[src/rtl/sample_averager.sv]
// sample_averager: bit-serial restoring divide of a window sum by NUM_SAMPLES,
// optional rounding and saturation, threshold compare, valid/ready result.
module sample_averager #(
  parameter int NUM_SAMPLES = 2,
  parameter int DATA_SIZE = 4,
  parameter int ROUND = 0,
  localparam int SUM_W = $clog2(NUM_SAMPLES) + DATA_SIZE,
  localparam int RRW = $clog2(NUM_SAMPLES)
) (
  input  logic                 clk,
  input  logic                 rst,
  input  logic [SUM_W-1:0]     sumIn,
  input  logic                 sumValid,
  input  logic [DATA_SIZE-1:0] threshold,
  output logic [DATA_SIZE-1:0] avg,
  output logic [RRW-1:0]       remainder,
  output logic                 above,
  output logic                 outValid,
  input  logic                 outReady,
  output logic                 busy,
  output logic                 dropped
);
  localparam int RW = RRW + 1;
  localparam int CW = $clog2(SUM_W);
  localparam logic [RW-1:0] NS = RW'(NUM_SAMPLES);
  localparam logic [1:0] IDLE = 2'd0, DIVIDE = 2'd1, DONE = 2'd2;
  logic [1:0] state;
  logic [SUM_W-1:0] dividend, q;
  logic [RW-1:0] pr, pr_shift, rn;
  logic [CW-1:0] cnt;
  logic [DATA_SIZE-1:0] thr, avg_n;
  logic [SUM_W:0] qr;
  logic ge, rnd, start, last;
  // Quotient bits shift into the dividend register as its bits are consumed.
  always_comb begin
    pr_shift = RW'({pr, dividend[SUM_W-1]});
    ge = pr_shift >= NS;
    rn = ge ? pr_shift - NS : pr_shift;
    q = {dividend[SUM_W-2:0], ge};
    rnd = (ROUND != 0) && (2 * int'(rn) >= NUM_SAMPLES);
    qr = {1'b0, q} + (SUM_W+1)'(rnd);
    avg_n = |qr[SUM_W:DATA_SIZE] ? '1 : qr[DATA_SIZE-1:0];
    start = sumValid && (state == IDLE || (state == DONE && outReady));
    last = cnt == CW'(SUM_W - 1);
  end
  assign outValid = state == DONE;
  assign busy = state != IDLE;
  always_ff @(posedge clk) begin
    if (rst) begin
      state <= IDLE;
      dividend <= '0;
      pr <= '0;
      cnt <= '0;
      thr <= '0;
      avg <= '0;
      remainder <= '0;
      above <= '0;
      dropped <= 1'b0;
    end else begin
      if (sumValid && !start) dropped <= 1'b1;
      if (start) begin
        state <= DIVIDE;
        dividend <= sumIn;
        thr <= threshold;
        pr <= '0;
        cnt <= '0;
      end else if (state == DIVIDE) begin
        dividend <= q;
        pr <= rn;
        cnt <= cnt + 1'b1;
        if (last) begin
          state <= DONE;
          avg <= avg_n;
          remainder <= RRW'(rn);
          above <= avg_n >= thr;
        end
      end else if (state == DONE && outReady) begin
        state <= IDLE;
      end
    end
  end
endmodule

[config.mk]
export PLATFORM = ihp-sg13g2
export DESIGN_NAME = sample_averager
export DESIGN_NICKNAME = d
export VERILOG_FILES = /design/src/rtl/sample_averager.sv
export SDC_FILE = /design/constraint.sdc
export NUM_CORES = 1
export LEC_CHECK = 0
export BUFFER_PORTS_ARGS = -buffer_cell sg13g2_buf_4
export CORE_AREA = 22 22 92 122
export DETAILED_ROUTE_END_ITERATION = 8
export DIE_AREA = 0 0 114 144
export HOLD_SLACK_MARGIN = 0.03
export PLACE_DENSITY_LB_ADDON = 0.3
export SYNTH_ARGS = -nofsm -noshare
export SYNTH_HDL_FRONTEND = slang
export SYNTH_SLANG_ARGS = --single-unit
export TNS_END_PERCENT = 10
[constraint.sdc]
create_clock -name clk -period 1 [get_ports clk]
set_input_delay 0.2 -clock clk [delete_from_list [all_inputs] [get_ports clk]]
set_output_delay 0.2 -clock clk [all_outputs]
set_load 0.01 [all_outputs]
[ihp-sg13g2_excerpts/config.mk]
# Some lines of ihp-sg13g2/config.mk
# The design's config.mk overrides what is set with ?=.
export DONT_USE_CELLS += \
sg13g2_lgcp_1 \
sg13g2_sighold \
sg13g2_slgcp_1 \
sg13g2_dfrbp_2
export CORE_MARGIN ?= 17.5
export PLACE_DENSITY ?= 0.65
export MIN_ROUTING_LAYER    ?= Metal2
export MAX_ROUTING_LAYER    ?= Metal5
[ihp-sg13g2_excerpts/tech.lef]
# Some lines of ihp-sg13g2/lef/sg13g2_tech.lef
LAYER Metal1
  TYPE ROUTING ;
  DIRECTION HORIZONTAL ;
  PITCH 0.42 ;
  WIDTH 0.16 ;
END Metal1
LAYER Metal2
  TYPE ROUTING ;
  DIRECTION VERTICAL ;
  PITCH 0.48 ;
  WIDTH 0.20 ;
END Metal2
LAYER Metal3
  TYPE ROUTING ;
  DIRECTION HORIZONTAL ;
  PITCH 0.42 ;
  WIDTH 0.20 ;
END Metal3
LAYER Metal4
  TYPE ROUTING ;
  DIRECTION VERTICAL ;
  PITCH 0.48 ;
  WIDTH 0.20 ;
END Metal4
LAYER Metal5
  TYPE ROUTING ;
  DIRECTION HORIZONTAL ;
  PITCH 0.42 ;
  WIDTH 0.20 ;
END Metal5
# Some lines of ihp-sg13g2/lef/sg13g2_stdcell.lef
SITE CoreSite
  CLASS CORE ;
  SIZE 0.48 BY 3.78 ;
END CoreSite
[ihp-sg13g2_excerpts/setRC.tcl]
# Some lines of ihp-sg13g2/setRC.tcl
# Resistance in kohm and capacitance in pF, per um of wire. Final timing uses extracted values instead.
set_layer_rc -layer Metal2 -resistance 2.53519E-03 -capacitance 1.69121E-04
set_layer_rc -layer Metal3 -resistance 1.54329E-03 -capacitance 1.82832E-04
set_layer_rc -layer Metal4 -resistance 6.31424E-04 -capacitance 1.66454E-04
set_layer_rc -layer Metal5 -resistance 6.84051E-04 -capacitance 8.57431E-05
set_wire_rc -signal -resistance 2.07259E-03 -capacitance 1.73072E-04
set_wire_rc -clock -resistance 2.48603E-03 -capacitance 1.44812E-04
[ihp-sg13g2_excerpts/cells.lib]
/* An excerpt, not the whole library; the values are those that the flow read. Cells: for some kinds
   of gate, the type with the most instances after synthesis of the first run. Some cells of the
   worst setup path after layout of the first run are included. Some of that path's arcs have their
   delay table, with only the index points near the path's slews and loads. Of an arc's conditions,
   only those that set its delay on the path are kept. Everything else is left out. */
/* ihp-sg13g2/lib/sg13g2_stdcell_typ_1p20V_25C.lib */
library (sg13g2_stdcell_typ_1p20V_25C) {
  delay_model : table_lookup;
  capacitive_load_unit (1,pf);
  leakage_power_unit : "1pW";
  time_unit : "1ns";
  voltage_unit : "1V";
  input_threshold_pct_fall : 50;
  input_threshold_pct_rise : 50;
  nom_temperature : 25;
  nom_voltage : 1.2;
  output_threshold_pct_fall : 50;
  output_threshold_pct_rise : 50;
  slew_lower_threshold_pct_fall : 20;
  slew_lower_threshold_pct_rise : 20;
  slew_upper_threshold_pct_fall : 80;
  slew_upper_threshold_pct_rise : 80;
  operating_conditions (sg13g2_stdcell_typ_1p20V_25C) {
    process : 1;
    temperature : 25;
    voltage : 1.2;
  }
  lu_table_template (TIMING_DELAY_7x7ds1) {
    variable_1 : input_net_transition;
    variable_2 : total_output_net_capacitance;
  }
  cell (sg13g2_a21oi_1) {
    area : 9.072;
    cell_leakage_power : 114.477;
    pin (Y) {
      direction : "output";
      function : "!((A1*A2)+B1)";
      max_capacitance : 0.3;
    }
    pin (A1) {
      direction : "input";
      capacitance : 0.00301392;
      rise_capacitance : 0.00298592;
      fall_capacitance : 0.00304192;
    }
    pin (A2) {
      direction : "input";
      capacitance : 0.00304949;
      rise_capacitance : 0.00309582;
      fall_capacitance : 0.00300316;
    }
    pin (B1) {
      direction : "input";
      capacitance : 0.00287829;
      rise_capacitance : 0.0029488;
      fall_capacitance : 0.00280779;
    }
  }
  cell (sg13g2_buf_2) {
    area : 9.072;
    pin (X) {
      direction : "output";
      function : "A";
      max_capacitance : 0.6;
      timing () {
        related_pin : "A";
        timing_sense : positive_unate;
        timing_type : combinational;
        cell_fall (TIMING_DELAY_7x7ds1) {
          index_1 ("0.0966, 0.174");
          index_2 ("0.001, 0.0468, 0.078");
          values ( \
            "0.0973287, 0.160149, 0.195372", \
            "0.121182, 0.185907, 0.221283" \
          );
        }
      }
    }
    pin (A) {
      direction : "input";
      capacitance : 0.00261926;
      rise_capacitance : 0.002663;
      fall_capacitance : 0.00257552;
    }
  }
  cell (sg13g2_dfrbpq_1) {
    area : 48.9888;
    cell_leakage_power : 510.516;
    pin (Q) {
      direction : "output";
      function : "IQ";
      max_capacitance : 0.3;
    }
    pin (CLK) {
      direction : "input";
      capacitance : 0.00276968;
      rise_capacitance : 0.00296935;
      fall_capacitance : 0.00253673;
    }
    pin (D) {
      direction : "input";
      capacitance : 0.00141962;
      rise_capacitance : 0.00140953;
      fall_capacitance : 0.00142972;
    }
    pin (RESET_B) {
      direction : "input";
      capacitance : 0.00508666;
      rise_capacitance : 0.00509659;
      fall_capacitance : 0.00507838;
    }
    ff (IQ,IQN) {
      clear : "RESET_B'";
      clocked_on : "CLK";
      next_state : "D";
    }
  }
  cell (sg13g2_dfrbpq_2) {
    area : 50.8032;
    pin (Q) {
      direction : "output";
      function : "IQ";
      max_capacitance : 0.6;
      timing () {
        related_pin : "CLK";
        timing_sense : non_unate;
        timing_type : rising_edge;
        cell_rise (TIMING_DELAY_7x7ds1) {
          index_1 ("0.0186, 0.0966, 0.174");
          index_2 ("0.001, 0.0468, 0.078");
          values ( \
            "0.167479, 0.239245, 0.282804", \
            "0.205028, 0.276785, 0.320311", \
            "0.230715, 0.302456, 0.345941" \
          );
        }
      }
    }
    pin (CLK) {
      direction : "input";
      capacitance : 0.00277906;
      rise_capacitance : 0.00297907;
      fall_capacitance : 0.00254571;
    }
    pin (D) {
      direction : "input";
      capacitance : 0.00142328;
      rise_capacitance : 0.00141333;
      fall_capacitance : 0.00143324;
    }
    pin (RESET_B) {
      direction : "input";
      capacitance : 0.00513072;
      rise_capacitance : 0.00514108;
      fall_capacitance : 0.00512209;
    }
    ff (IQ,IQN) {
      clear : "RESET_B'";
      clocked_on : "CLK";
      next_state : "D";
    }
  }
  cell (sg13g2_mux2_1) {
    area : 18.144;
    pin (X) {
      direction : "output";
      function : "(!S*A0)+(S*A1)";
      max_capacitance : 0.3;
      timing () {
        related_pin : "S";
        timing_sense : negative_unate;
        timing_type : combinational;
        when : "(A0 * !A1)";
        cell_rise (TIMING_DELAY_7x7ds1) {
          index_1 ("0.0186, 0.0966, 0.174");
          index_2 ("0.001, 0.0234");
          values ( \
            "0.115562, 0.184804", \
            "0.148863, 0.218209", \
            "0.169573, 0.238893" \
          );
        }
      }
    }
    pin (A0) {
      direction : "input";
      capacitance : 0.00278055;
      rise_capacitance : 0.00282301;
      fall_capacitance : 0.00273808;
    }
    pin (A1) {
      direction : "input";
      capacitance : 0.00288461;
      rise_capacitance : 0.0029269;
      fall_capacitance : 0.00284232;
    }
    pin (S) {
      direction : "input";
      capacitance : 0.00505031;
      rise_capacitance : 0.00509659;
      fall_capacitance : 0.00500403;
    }
  }
  cell (sg13g2_nand3_1) {
    area : 9.072;
    pin (Y) {
      direction : "output";
      function : "!(A*B*C)";
      max_capacitance : 0.3;
      timing () {
        related_pin : "B";
        timing_sense : negative_unate;
        timing_type : combinational;
        cell_fall (TIMING_DELAY_7x7ds1) {
          index_1 ("0.0186, 0.0966");
          index_2 ("0.001, 0.0234");
          values ( \
            "0.0533148, 0.188643", \
            "0.0793009, 0.223065" \
          );
        }
      }
    }
    pin (A) {
      direction : "input";
      capacitance : 0.00287977;
      rise_capacitance : 0.00291574;
      fall_capacitance : 0.0028438;
    }
    pin (B) {
      direction : "input";
      capacitance : 0.00300949;
      rise_capacitance : 0.00311491;
      fall_capacitance : 0.00290407;
    }
    pin (C) {
      direction : "input";
      capacitance : 0.00297917;
      rise_capacitance : 0.00310025;
      fall_capacitance : 0.00285809;
    }
  }
  cell (sg13g2_nor2_1) {
    area : 7.2576;
    cell_leakage_power : 82.9235;
    pin (Y) {
      direction : "output";
      function : "!(A+B)";
      max_capacitance : 0.3;
    }
    pin (A) {
      direction : "input";
      capacitance : 0.00304068;
      rise_capacitance : 0.00301218;
      fall_capacitance : 0.00306918;
    }
    pin (B) {
      direction : "input";
      capacitance : 0.00291906;
      rise_capacitance : 0.00299277;
      fall_capacitance : 0.00284534;
    }
  }
  cell (sg13g2_nor2b_1) {
    area : 9.072;
    pin (Y) {
      direction : "output";
      function : "!(A+!B_N)";
      max_capacitance : 0.3;
      timing () {
        related_pin : "B_N";
        timing_sense : positive_unate;
        timing_type : combinational;
        cell_rise (TIMING_DELAY_7x7ds1) {
          index_1 ("0.0186, 0.0966, 0.174");
          index_2 ("0.001, 0.0234");
          values ( \
            "0.0718906, 0.203199", \
            "0.105429, 0.236985", \
            "0.126989, 0.258726" \
          );
        }
      }
    }
    pin (A) {
      direction : "input";
      capacitance : 0.00292348;
      rise_capacitance : 0.00299738;
      fall_capacitance : 0.00284958;
    }
    pin (B_N) {
      direction : "input";
      capacitance : 0.00226593;
      rise_capacitance : 0.00229613;
      fall_capacitance : 0.00223574;
    }
  }
  cell (sg13g2_nor2b_2) {
    area : 12.7008;
    pin (Y) {
      direction : "output";
      function : "!(A+!B_N)";
      max_capacitance : 0.6;
      timing () {
        related_pin : "B_N";
        timing_sense : positive_unate;
        timing_type : combinational;
        cell_rise (TIMING_DELAY_7x7ds1) {
          index_1 ("0.0186, 0.0966, 0.174");
          index_2 ("0.001, 0.0468, 0.078");
          values ( \
            "0.0785573, 0.213982, 0.30378", \
            "0.116584, 0.252127, 0.34221", \
            "0.14183, 0.278166, 0.368214" \
          );
        }
      }
    }
    pin (A) {
      direction : "input";
      capacitance : 0.00567165;
      rise_capacitance : 0.00582798;
      fall_capacitance : 0.00551533;
    }
    pin (B_N) {
      direction : "input";
      capacitance : 0.00268047;
      rise_capacitance : 0.00272502;
      fall_capacitance : 0.00263592;
    }
  }
}
== Use of the excerpt's cells after synthesis of the first run ==
{| class="wikitable"
|+ Instances and area
! library cell !! number !! total area (µm²)
|-
| dfrbpq_1 || 22 || 1077.8
|-
| nor2_1 || 16 || 116.1
|-
| nor2b_1 || 12 || 108.9
|-
| a21oi_1 || 11 || 99.8
|-
| nand3_1 || 2 || 18.1
|-
| mux2_1 || 1 || 18.1
|-
| nor2b_2 || 1 || 12.7
|-
| types not in the excerpt (16) || 50 || 493.5
|-
| total || 115 || 1945.0
|}

== Cell delays on the worst setup path of the routed design of the first run ==
Extracted parasitics: loads include the wires, and delays are computed at the effective capacitance, not at the whole load.

* Path type: flip-flop to flip-flop
* Launch clock arrival: 0.1930 ns

{| class="wikitable"
|+ Arc by arc
! library cell !! timing arc !! edges !! wire delay to the input (ns) !! input slew (ns) !! load (pF) !! arc delay (ns)
|-
| dfrbpq_2 || CLK -> Q || rise -> rise || 0.0000 || 0.0437 || 0.0144 || 0.2005
|-
| nor2b_2 || B_N -> Y || rise -> rise || 0.0001 || 0.0425 || 0.0072 || 0.1086
|-
| nand3_1 || B -> Y || rise -> fall || 0.0000 || 0.0574 || 0.0125 || 0.1378
|-
| buf_2 || A -> X || fall -> fall || 0.0001 || 0.1280 || 0.0194 || 0.1325
|-
| mux2_1 || S -> X || fall -> rise || 0.0003 || 0.0444 || 0.0033 || 0.1336
|-
| nor2b_1 || B_N -> Y || rise -> rise || 0.0000 || 0.0335 || 0.0019 || 0.0838
|}

* Arrival time: 0.9904 ns
* Data required time: 1.0728 ns
* Setup slack: 0.0824 ns

==> qor.txt, run 1 <==
hold path cells - 2
clock net sink count - 22
Metal4 Use GR - 0%
top-area cell type share of the netlist area - 55.4%
clock buffer depth - 2
status - finished, final reports clean
Routed Wire Length - 3.60 mm
Std-Cell Rows - 26
Final HPWL DP - 2.84 mm
final net count - 181
count of pins over their slew limit - 0
DIE AREA - 0.0164 sq mm
mean post-synth cell area - 16.9 sq um
Fin Clk Skew - 2.05 ps
Setup violations, final - 0
sequential fraction of the synthesis area - 55.4%
core area - 0.00684 sq mm
final hold violation count - 0
antenna violation net count after detailed routing - 0
Area growth, synth to finish - 30.1%
worst-path maximum fanout - 4
final std cell area, no fill - 0.00253 sq mm
max-cap violations - 0
Detailed Routing Iterations Pass 1 - 4
VDD IR max - 5490 uV
initial antenna violation count - 0
most frequent cell after synthesis - dfrbpq_1
Critical Path RT - 1070 ps
layout cell share with drive strength beyond 1 - 23.2%
die height - 144 um
Port Buffers - 21
Post-synth top cells - 22 x dfrbpq_1, 16 x nor2_1, 12 x nor2b_1
setup TNS - 0 ps
post-synth top area cell - dfrbpq_1
R2R setup slack - 80 ps
CP top delay family - simple AND/OR/NAND/NOR gates
Metal3 global-route usage - 5.07%
Final period util - 91.8%
achievable clock frequency - 1090 MHz
synth top area cells - dfrbpq_1 55%, nor2_1 6.0%, nor2b_1 5.6%
I/O pin total - 22
Crit Path Class - reg2reg
Worst Max-Slew Pin Slew - 150 ps
Congestion Overflow GR - 0
Cell Count Post-Placement - 161
GRT Util Overall - 3.23%
TritonCTS clock tree - done
Max stage delay on crit path - 200 ps
DRC - 0
hold crit path type - in2reg
number of synthesized register bits - 22
non-filler instance count after layout - 168
reg-to-reg endpoint - remainder$_SDFFE_PP0P_
Cell Area, Placed - 0.00243 sq mm
startpoint types - flip-flop
RD Place Congestion - 0.494
Root Buffer - buf_4
first-pass GRT wire length - 5.54 mm
slowest CP cell - dfrbpq_2
CTS Hold Buffers Added - 0
synthesized instance count - 115
Worst Reg2Reg Path Length in Cells - 5
pre-CTS setup slack - -16.8 ps
Ant. Diodes - 0
CP endpoint kind - flip-flop
cells along the critical path - nor2b_2, nand3_1, buf_2, mux2_1, nor2b_1
CP bufs+invs - 1
Die W - 114 um
# fillers - 449
WP depth - 5
final worst slack - 82.4 ps
Post-CTS Setup Bufs - 0
CP Capture Point - remainder$_SDFFE_PP0P_
vias in the first global route - 929
CTS buffer count - 5
tap cells - 0
Rel. slew slack - 94.0%
max-fanout violation count - 0
ys flop type - dfrbpq_1
Synth cell types - 23
Worst EP arrival - 990 ps
largest net degree at the start of global routing - 9
CTS clk-pin slew, worst paths - 40 ps
Most Crowded Layer GR - Metal2
RSZ-0062 raised after global routing - false
drt wl/cell - 21.4 um
CP startpoint - state[0]$_SDFFE_PP0P_
cell leakage power - 0.278 uW
vias post-DR - 900
starting density of the core - 28.4%
Mapped Area - 0.00195 sq mm
vias per cell - 5.36
WHS - 174 ps
pwr dens - 714 mW/mm^2
Synthesis Warnings - 1
H-tree lvl count - 2
Metal2 usage - 8.18%
R2R Path Start - state[0]$_SDFFE_PP0P_
drt initial violations - 71
shortest period the worst path allows - 918 ps
Clock Latency Late Sink - 190 ps
[worst min path at each step]
stage                         start                   end  slack (ps)
3_3_place_gp   dropped$_SDFFE_PP0P_  dropped$_SDFFE_PP0P_         280
4_1_cts                         rst    above$_SDFFE_PP0P_         170
3_5_place_dp   dropped$_SDFFE_PP0P_  dropped$_SDFFE_PP0P_         280
2_1_floorplan   thr[2]$_SDFFE_PP0P_   thr[2]$_SDFFE_PP0P_         280
6_report                        rst    above$_SDFFE_PP0P_         170
5_1_grt                threshold[1]   thr[1]$_SDFFE_PP0P_         160
[sequential cells by signal (all words and copies together), names as in the netlist]
register	cells
above	1
avg	4
cnt	3
dividend	5
dropped	1
pr	1
remainder	1
state	2
thr	4
[power by group]
| group | switching, uW | internal, uW | total (uW) |
|---|---|---|---|
| Combinational | 78.9 | 77.2 | 156 |
| Sequential | 23.4 | 1230 | 1260 |
| Clock | 203 | 190 | 394 |
| Total | 305 | 1500 | 1810 |
[metal layers]
| metal | routed length [um] | part of all wire, % |
|---|---|---|
| Metal5 | 0 | 0 |
| Metal4 | 22 | 0.61 |
| Metal3 | 1570 | 44 |
| Metal2 | 2000 | 56 |
[stage by stage]
| stage | total power [uW] | utilization (%) |
|---|---|---|
| final | 1810 | 37.0 |
| after global routing | 1880 | 37.0 |
| after CTS | 1820 | 36.8 |
| after detailed placement | 1420 | 35.5 |
| after global placement | 1420 | 35.5 |
| after floorplan | 1360 | - |
[cell type report]
| class | count | area, sq um | share of cell area [%] |
|---|---|---|---|
| flip-flops and latches | 22 | 1080 | 42.7 |
| multi-input cells | 83 | 800 | 31.6 |
| repair buffers | 30 | 385 | 15.2 |
| tie cells | 22 | 160 | 6.31 |
| clock buffers | 5 | 72.6 | 2.87 |
| inverters | 4 | 21.8 | 0.860 |
| clock inverters | 2 | 10.9 | 0.430 |
[layout by cell type (no fill, tap or decap)]
master and n:
nor3_1 8, nor2b_1 12, nor2b_2 1, a21oi_2 2, or2_1 1, inv_1 6, nand2b_1 3, dfrbpq_2 2
buf_1 4, tiehi 22, xnor2_1 1, o21ai_1 2, a21oi_1 10, nor3_2 3, and2_1 1, xor2_1 2
nand3_1 2, buf_4 27, buf_2 4, a22oi_1 1, a221oi_1 6, nor2_1 16, nand2_1 11, dfrbpq_1 20
mux2_1 1
[kinds of logic after synthesis]
logic type | count (synthesis) | synth area share (%)
mux | 1 | 0.933
flops | 22 | 55.4
xor+xnor | 3 | 2.24
other cells | 1 | 0.373
buf+inv | 9 | 3.36
compound gates | 21 | 11.8
simple gates | 58 | 25.8
[repair_timing]
| item | 4_1_cts | 5_1_grt |
|---|---|---|
| gates resized for setup | 1 | 6 |
| setup endpoints to repair | 3 | 12 |
| pin swaps | 0 | 1 |
(Power assumes the default switching activity.)
==> run 2, diff against run 1 <==
--- a/config.mk
+++ b/config.mk
@@ -6,9 +6,9 @@
 export NUM_CORES = 1
 export LEC_CHECK = 0
 export BUFFER_PORTS_ARGS = -buffer_cell sg13g2_buf_4
-export CORE_AREA = 22 22 92 122
+export CORE_AREA = 22 22 87 90
 export DETAILED_ROUTE_END_ITERATION = 8
-export DIE_AREA = 0 0 114 144
+export DIE_AREA = 0 0 109 112
 export HOLD_SLACK_MARGIN = 0.03
 export PLACE_DENSITY_LB_ADDON = 0.3
 export SYNTH_ARGS = -nofsm -noshare
==> constraint.sdc (replaced) <==
create_clock -name clk -period 1 [get_ports clk]
set_input_delay 0.2 -clock clk [delete_from_list [all_inputs] [get_ports clk]]
set_output_delay 0.2 -clock clk [all_outputs]
set_load 0.1 [all_outputs]
==> run 2 against run 1 <==
First-iteration DRC count fell by 30%. Die area decreased by 26%. Sequential cell count stayed put. Sequential share of layout area about the same. Clock power shrank 26%. Largest power group unchanged. Clock skew up 2.0 ps. Maximum frequency down 1.4%. Design area increased by 0.14%.
==> qor.txt, run 2 (synthesis gave the netlist of run 1 again) <==
DRC - 0
Largest register FFs - 5
commonest non-fill, non-tap cell in the layout - tiehi
initial antenna violation count - 0
CP bufs+invs - 2
GRT Util Overall - 4.25%
pre-CTS setup slack - 63.2 ps
CP top delay family - flip-flops
Critical Path RT - 800 ps
shortest period the worst path allows - 931 ps
largest net degree at the start of global routing - 9
max-fanout violation count - 0
hold path cells - 2
Metal4 Use GR - 0.121%
Sw Pwr - 304 uW
clock buffer depth - 2
drt wl/cell - 20.1 um
Metal3 global-route usage - 6.27%
status - finished, final reports clean
core area - 0.00416 sq mm
final hold violation count - 0
reg-to-reg endpoint - remainder$_SDFFE_PP0P_
Worst Reg2Reg Path Length in Cells - 5
startpoint types - flip-flop
Ant. Diodes - 0
starting density of the core - 46.7%
Setup violations, final - 0
CTS clk-pin slew, worst paths - 60 ps
final worst slack - 69.0 ps
final net count - 184
H-tree lvl count - 2
I/O pin total - 22
P_int - 1420 uW
worst-path maximum fanout - 5
Worst Max-Slew Pin Slew - 157 ps
vias per cell - 5.14
Area growth, synth to finish - 30.3%
Std-Cell Rows - 17
first-pass GRT wire length - 5.59 mm
Top reg by flops - dividend
max-cap violations - 0
Routed Wire Length - 3.44 mm
antenna violation net count after detailed routing - 0
Cell Count Post-Placement - 164
Clock Latency Late Sink - 200 ps
non-filler instance count after layout - 171
Most Crowded Layer GR - Metal2
drt initial violations - 50
Worst EP arrival - 730 ps
layout cell share with drive strength beyond 1 - 24.6%
Detailed Routing Iterations Pass 1 - 4
VDD IR max - 4480 uV
tap cells - 0
Rel. slew slack - 93.7%
TritonCTS clock tree - done
combinational power share - 10.6%
CP endpoint kind - primary output
sequential power share - 72.5%
die height - 112 um
slowest CP cell - dfrbpq_2
most frequent cells in the layout - 22 x tiehi, 20 x buf_4, 19 x dfrbpq_1
# fillers - 236
CTS buffer count - 5
Metal2 usage - 11.4%
Clock Power Share - 16.8%
setup TNS - 0 ps
cells along the critical path - buf_2, or2_1, buf_8
Final HPWL DP - 2.74 mm
CTS Hold Buffers Added - 0
Max stage delay on crit path - 200 ps
RD Place Congestion - 0.503
count of pins over their slew limit - 0
Port Buffers - 21
Congestion Overflow GR - 0
R2R setup slack - 80 ps
hold path endpoint - state[0]$_SDFFE_PP0P_
Final period util - 93.1%
pwr dens - 679 mW/mm^2
RSZ-0062 raised after global routing - false
Crit Path Class - reg2out
Die W - 109 um
achievable clock frequency - 1070 MHz
Root Buffer - buf_2
clock net sink count - 22
switch share - 17.7%
R2R Path Start - state[0]$_SDFFE_PP0P_
cell leakage power - 0.112 uW
hold path start - rst
DIE AREA - 0.0122 sq mm
Fin Clk Skew - 4.02 ps
vias in the first global route - 945
vias post-DR - 879
hold crit path type - in2reg
biggest regs - dividend (5), avg (4), thr (4)
-- run 2: changes by cell type in the layout (fill, tap and decap cells not counted), sizes merged --
cell / delta
buf: +3
-- run 2: repair_timing --
action	4_1_cts	5_1_grt
setup buffers	0	0
endpoints found under the setup margin	1	16
pin swaps	0	1
resized for setup	1	8
-- run 2: routing by layer --
metal / wire length, um / part of all wire [%] / vias to the layer above
Metal3: 1520 / 44 / 21
Metal5: 0 / 0 / -
Metal4: 100 / 2.9 / 0
Metal1: - / - / 496
Metal2: 1830 / 53 / 362
-- run 2: metrics by stage --
step           utilization, %  cell area [sq um]  hold WS (ps)  power [uW]
3_3_place_gp             58.9               2450           277        1440
2_1_floorplan               -               2100           278        1380
4_1_cts                  60.5               2520           140        1730
5_1_grt                  60.9               2530           123        1790
3_5_place_dp             58.9               2450           284        1440
6_report                 60.9               2530           146        1720
-- run 2: final cells by class --
| class | count | area [sq um] | area share, % |
|---|---|---|---|
| flip-flops and latches | 22 | 1080 | 42.7 |
| repair buffers | 33 | 412 | 16.2 |
| inverters | 4 | 21.8 | 0.859 |
| tie cells | 22 | 160 | 6.30 |
| clock inverters | 2 | 10.9 | 0.429 |
| clock buffers | 5 | 45.4 | 1.79 |
| multi-input cells | 83 | 802 | 31.6 |
-- run 2: worst max-delay path by stage --
stage | startpoint | end | depth (start not counted)
global placement | outReady | dividend[3]$_SDFFE_PP0P_ | 7
finish | state[0]$_SDFFE_PP0P_ | busy | 3
detailed placement | outReady | thr[1]$_SDFFE_PP0P_ | 7
floorplan | state[0]$_SDFFE_PP0P_ | avg[0]$_SDFFE_PP0P_ | 5
CTS | state[0]$_SDFFE_PP0P_ | busy | 3
global route | state[0]$_SDFFE_PP0P_ | thr[1]$_SDFFE_PP0P_ | 6
-- run 2: power groups by stage --
stage	combinational (uW)	sequential, uW	clock, uW
CTS	180	1250	303
detailed placement	175	1270	0
global route	203	1250	338
floorplan	102	1270	0
finish	183	1250	290
global placement	171	1270	0
==> run 3, diff against run 2 <==
--- a/config.mk
+++ b/config.mk
@@ -5,6 +5,7 @@
 export SDC_FILE = /design/constraint.sdc
 export NUM_CORES = 1
 export LEC_CHECK = 0
+export ABC_AREA = 1
 export BUFFER_PORTS_ARGS = -buffer_cell sg13g2_buf_4
 export CORE_AREA = 22 22 87 90
 export DETAILED_ROUTE_END_ITERATION = 8
==> constraint.sdc (replaced) <==
create_clock -name clk -period 1 [get_ports clk]
set_input_delay 0.1 -clock clk [delete_from_list [all_inputs] [get_ports clk]]
set_output_delay 0.1 -clock clk [all_outputs]
set_load 0.1 [all_outputs]
==> run 3 against run 2 <==
Synthesized cell count rose by 13%. Non-clock buffer count decreased by 1. Count of clock-buffer cells in the layout did not move. Wire length rose by 1.7%. Area after synthesis rose by 0.28%. First-iteration DRC count decreased by 18%. Core utilization is 0.31 points lower. Global-route usage grew 0.15 points. Worst hold slack worse by 88 ps. Largest cell class unchanged. Highest routed layer unchanged.
==> qor.txt, run 3 <==
status - finished, final reports clean
Congestion Overflow GR - 0
CP startpoint - state[0]$_SDFFE_PP0P_
pwr dens - 681 mW/mm^2
most frequent cell after synthesis - a21oi_1
R2R setup slack - 30 ps
Die W - 109 um
max-fanout violation count - 0
top-area cell type share of the netlist area - 55.3%
max-cap violations - 0
first-pass GRT wire length - 5.86 mm
Worst Max-Slew Pin Slew - 169 ps
Root Buffer - buf_2
count of pins over their slew limit - 0
Max stage delay on crit path - 230 ps
top routing layer used - Metal4
startpoint types - flip-flop
sequential fraction of the synthesis area - 55.3%
Crit Path Class - reg2reg
reg-to-reg endpoint - above$_SDFFE_PP0P_
cell leakage power - 0.111 uW
Setup violations, final - 0
RSZ-0062 raised after global routing - true
layout cell share with drive strength beyond 1 - 18.8%
Rel. slew slack - 93.3%
biggest regs - dividend (5), avg (4), thr (4)
Port Buffers - 21
Top reg by flops - dividend
Post-synth top cells - 23 x a21oi_1, 22 x dfrbpq_1, 20 x nand2_1
vias post-DR - 907
PostCTS Resize Cnt - 1
post-synth top area cell - dfrbpq_1
shortest period the worst path allows - 972 ps
TritonCTS clock tree - done
slowest CP cell - dfrbpq_2
starting density of the core - 46.8%
Synth cell types - 19
Area growth, synth to finish - 29.3%
I/O pin total - 22
non-filler instance count after layout - 186
final worst slack - 27.9 ps
Std-Cell Rows - 17
Synthesis Warnings - 1
WL Metal4 - 26 um
Mapped Area - 0.00195 sq mm
Worst EP arrival - 1040 ps
RD Place Congestion - 0.505
DIE AREA - 0.0122 sq mm
H-tree lvl count - 2
Cell Count Post-Placement - 179
final std cell area, no fill - 0.00252 sq mm
CTS clk-pin slew, worst paths - 70 ps
final hold violation count - 0
Routed Metal3 length - 1.37 mm
Critical Path RT - 1070 ps
commonest non-fill, non-tap cell in the layout - a21oi_1
mean post-synth cell area - 15.0 sq um
clock buffer depth - 2
Post-CTS Setup Bufs - 0
CTS buffer count - 5
pre-CTS setup slack - 13.8 ps
Clock Latency Late Sink - 200 ps
CTS Hold Buffers Added - 0
die height - 112 um
core area - 0.00416 sq mm
clock net sink count - 22
ys flop type - dfrbpq_1
largest net degree at the start of global routing - 9
VDD IR max - 9200 uV
initial antenna violation count - 0
final net count - 199
Largest register FFs - 5
Detailed Routing Iterations Pass 1 - 4
CP Capture Point - above$_SDFFE_PP0P_
Worst Reg2Reg Path Length in Cells - 7
R2R Path Start - state[0]$_SDFFE_PP0P_
drt initial violations - 41
cells along the critical path - inv_4, nor2_2, nand3_1, buf_2, nor2_1, nand2_1, a21oi_1
worst-path maximum fanout - 8
synth top area cells - dfrbpq_1 55%, a21oi_1 11%, nand2_1 7.4%
DRC - 0
number of synthesized register bits - 22
GRT Util Overall - 4.40%
antenna violation net count after detailed routing - 0
most frequent cells in the layout - 23 x a21oi_1, 22 x tiehi, 21 x inv_1, 21 x dfrbpq_1, 21 x buf_4
vias per cell - 4.88
final core utilization - 60.6%
CP endpoint kind - flip-flop
Cell Area, Placed - 0.00245 sq mm
# fillers - 242
vias in the first global route - 944
WL Metal2 - 2.10 mm
synthesized instance count - 130
hold crit path type - in2reg
drt wl/cell - 18.8 um
Fin Clk Skew - 8.15 ps
Final HPWL DP - 2.92 mm
Routed Wire Length - 3.50 mm
Ant. Diodes - 0
achievable clock frequency - 1030 MHz
tap cells - 0
Final period util - 97.2%
run 3: cell type report:
type	instances	area (sq um)	share of cell area, %
tie	22	160	6.33
clock inverter	2	10.9	0.432
inverter	20	114	4.53
sequential	22	1080	42.8
timing repair buffer	32	388	15.4
multi-input combinational	83	724	28.7
clock buffer	5	45.4	1.80
run 3: worst min-delay path by stage:
stage | startpoint | endpoint | cells past startpoint
after global placement | outReady | state[1]$_SDFFE_PP0P_ | 2
final | outReady | state[1]$_SDFFE_PP0P_ | 2
after CTS | outReady | state[1]$_SDFFE_PP0P_ | 2
after detailed placement | outReady | state[1]$_SDFFE_PP0P_ | 2
after floorplan | outReady | state[1]$_SDFFE_PP0P_ | 1
after global routing | outReady | state[1]$_SDFFE_PP0P_ | 2
run 3: kinds of logic (layout without fill, tap and decap cells):
kind of cell | Yosys count | count (layout) | synth area share, %
AOI/OAI and AO/OA | 34 | 34 | 16.1
xor gates and xnor gates | 1 | 1 | 0.744
buffers and inverters | 24 | 59 | 7.81
DFF | 22 | 22 | 55.3
other | 1 | 22 | 0.372
and+or+nand+nor | 48 | 48 | 19.7
run 3: per-layer routing:
metal,track usage (%),up-vias
Metal4,0,0
Metal1,-,522
Metal3,6.33,8
Metal5,0,-
Metal2,12.2,377
run 3: worst max-delay path: cells and delay by family, from the launching register on:
| family | cells | cell delay (ps) |
|---|---|---|
| flops | 1 | 230 |
| simple gates | 4 | 370 |
| buf+inv | 2 | 170 |
| compound gates | 1 | 60 |
run 3: per-stage QoR:
stage | power, uW | hold WS (ps) | TNS, ps
after floorplan | 1370 | 184 | 0
after global placement | 1440 | 269 | 0
after detailed placement | 1440 | 277 | 0
after CTS | 1730 | 50.8 | 0
after global routing | 1780 | 39.0 | -106
final | 1720 | 57.6 | 0
run 3: power breakdown:
part / total [uW] / internal, uW / switching [uW]
clock network: 294 / 106 / 188
registers: 1240 / 1230 / 18.0
logic: 180 / 70.7 / 109
total: 1720 / 1400 / 315
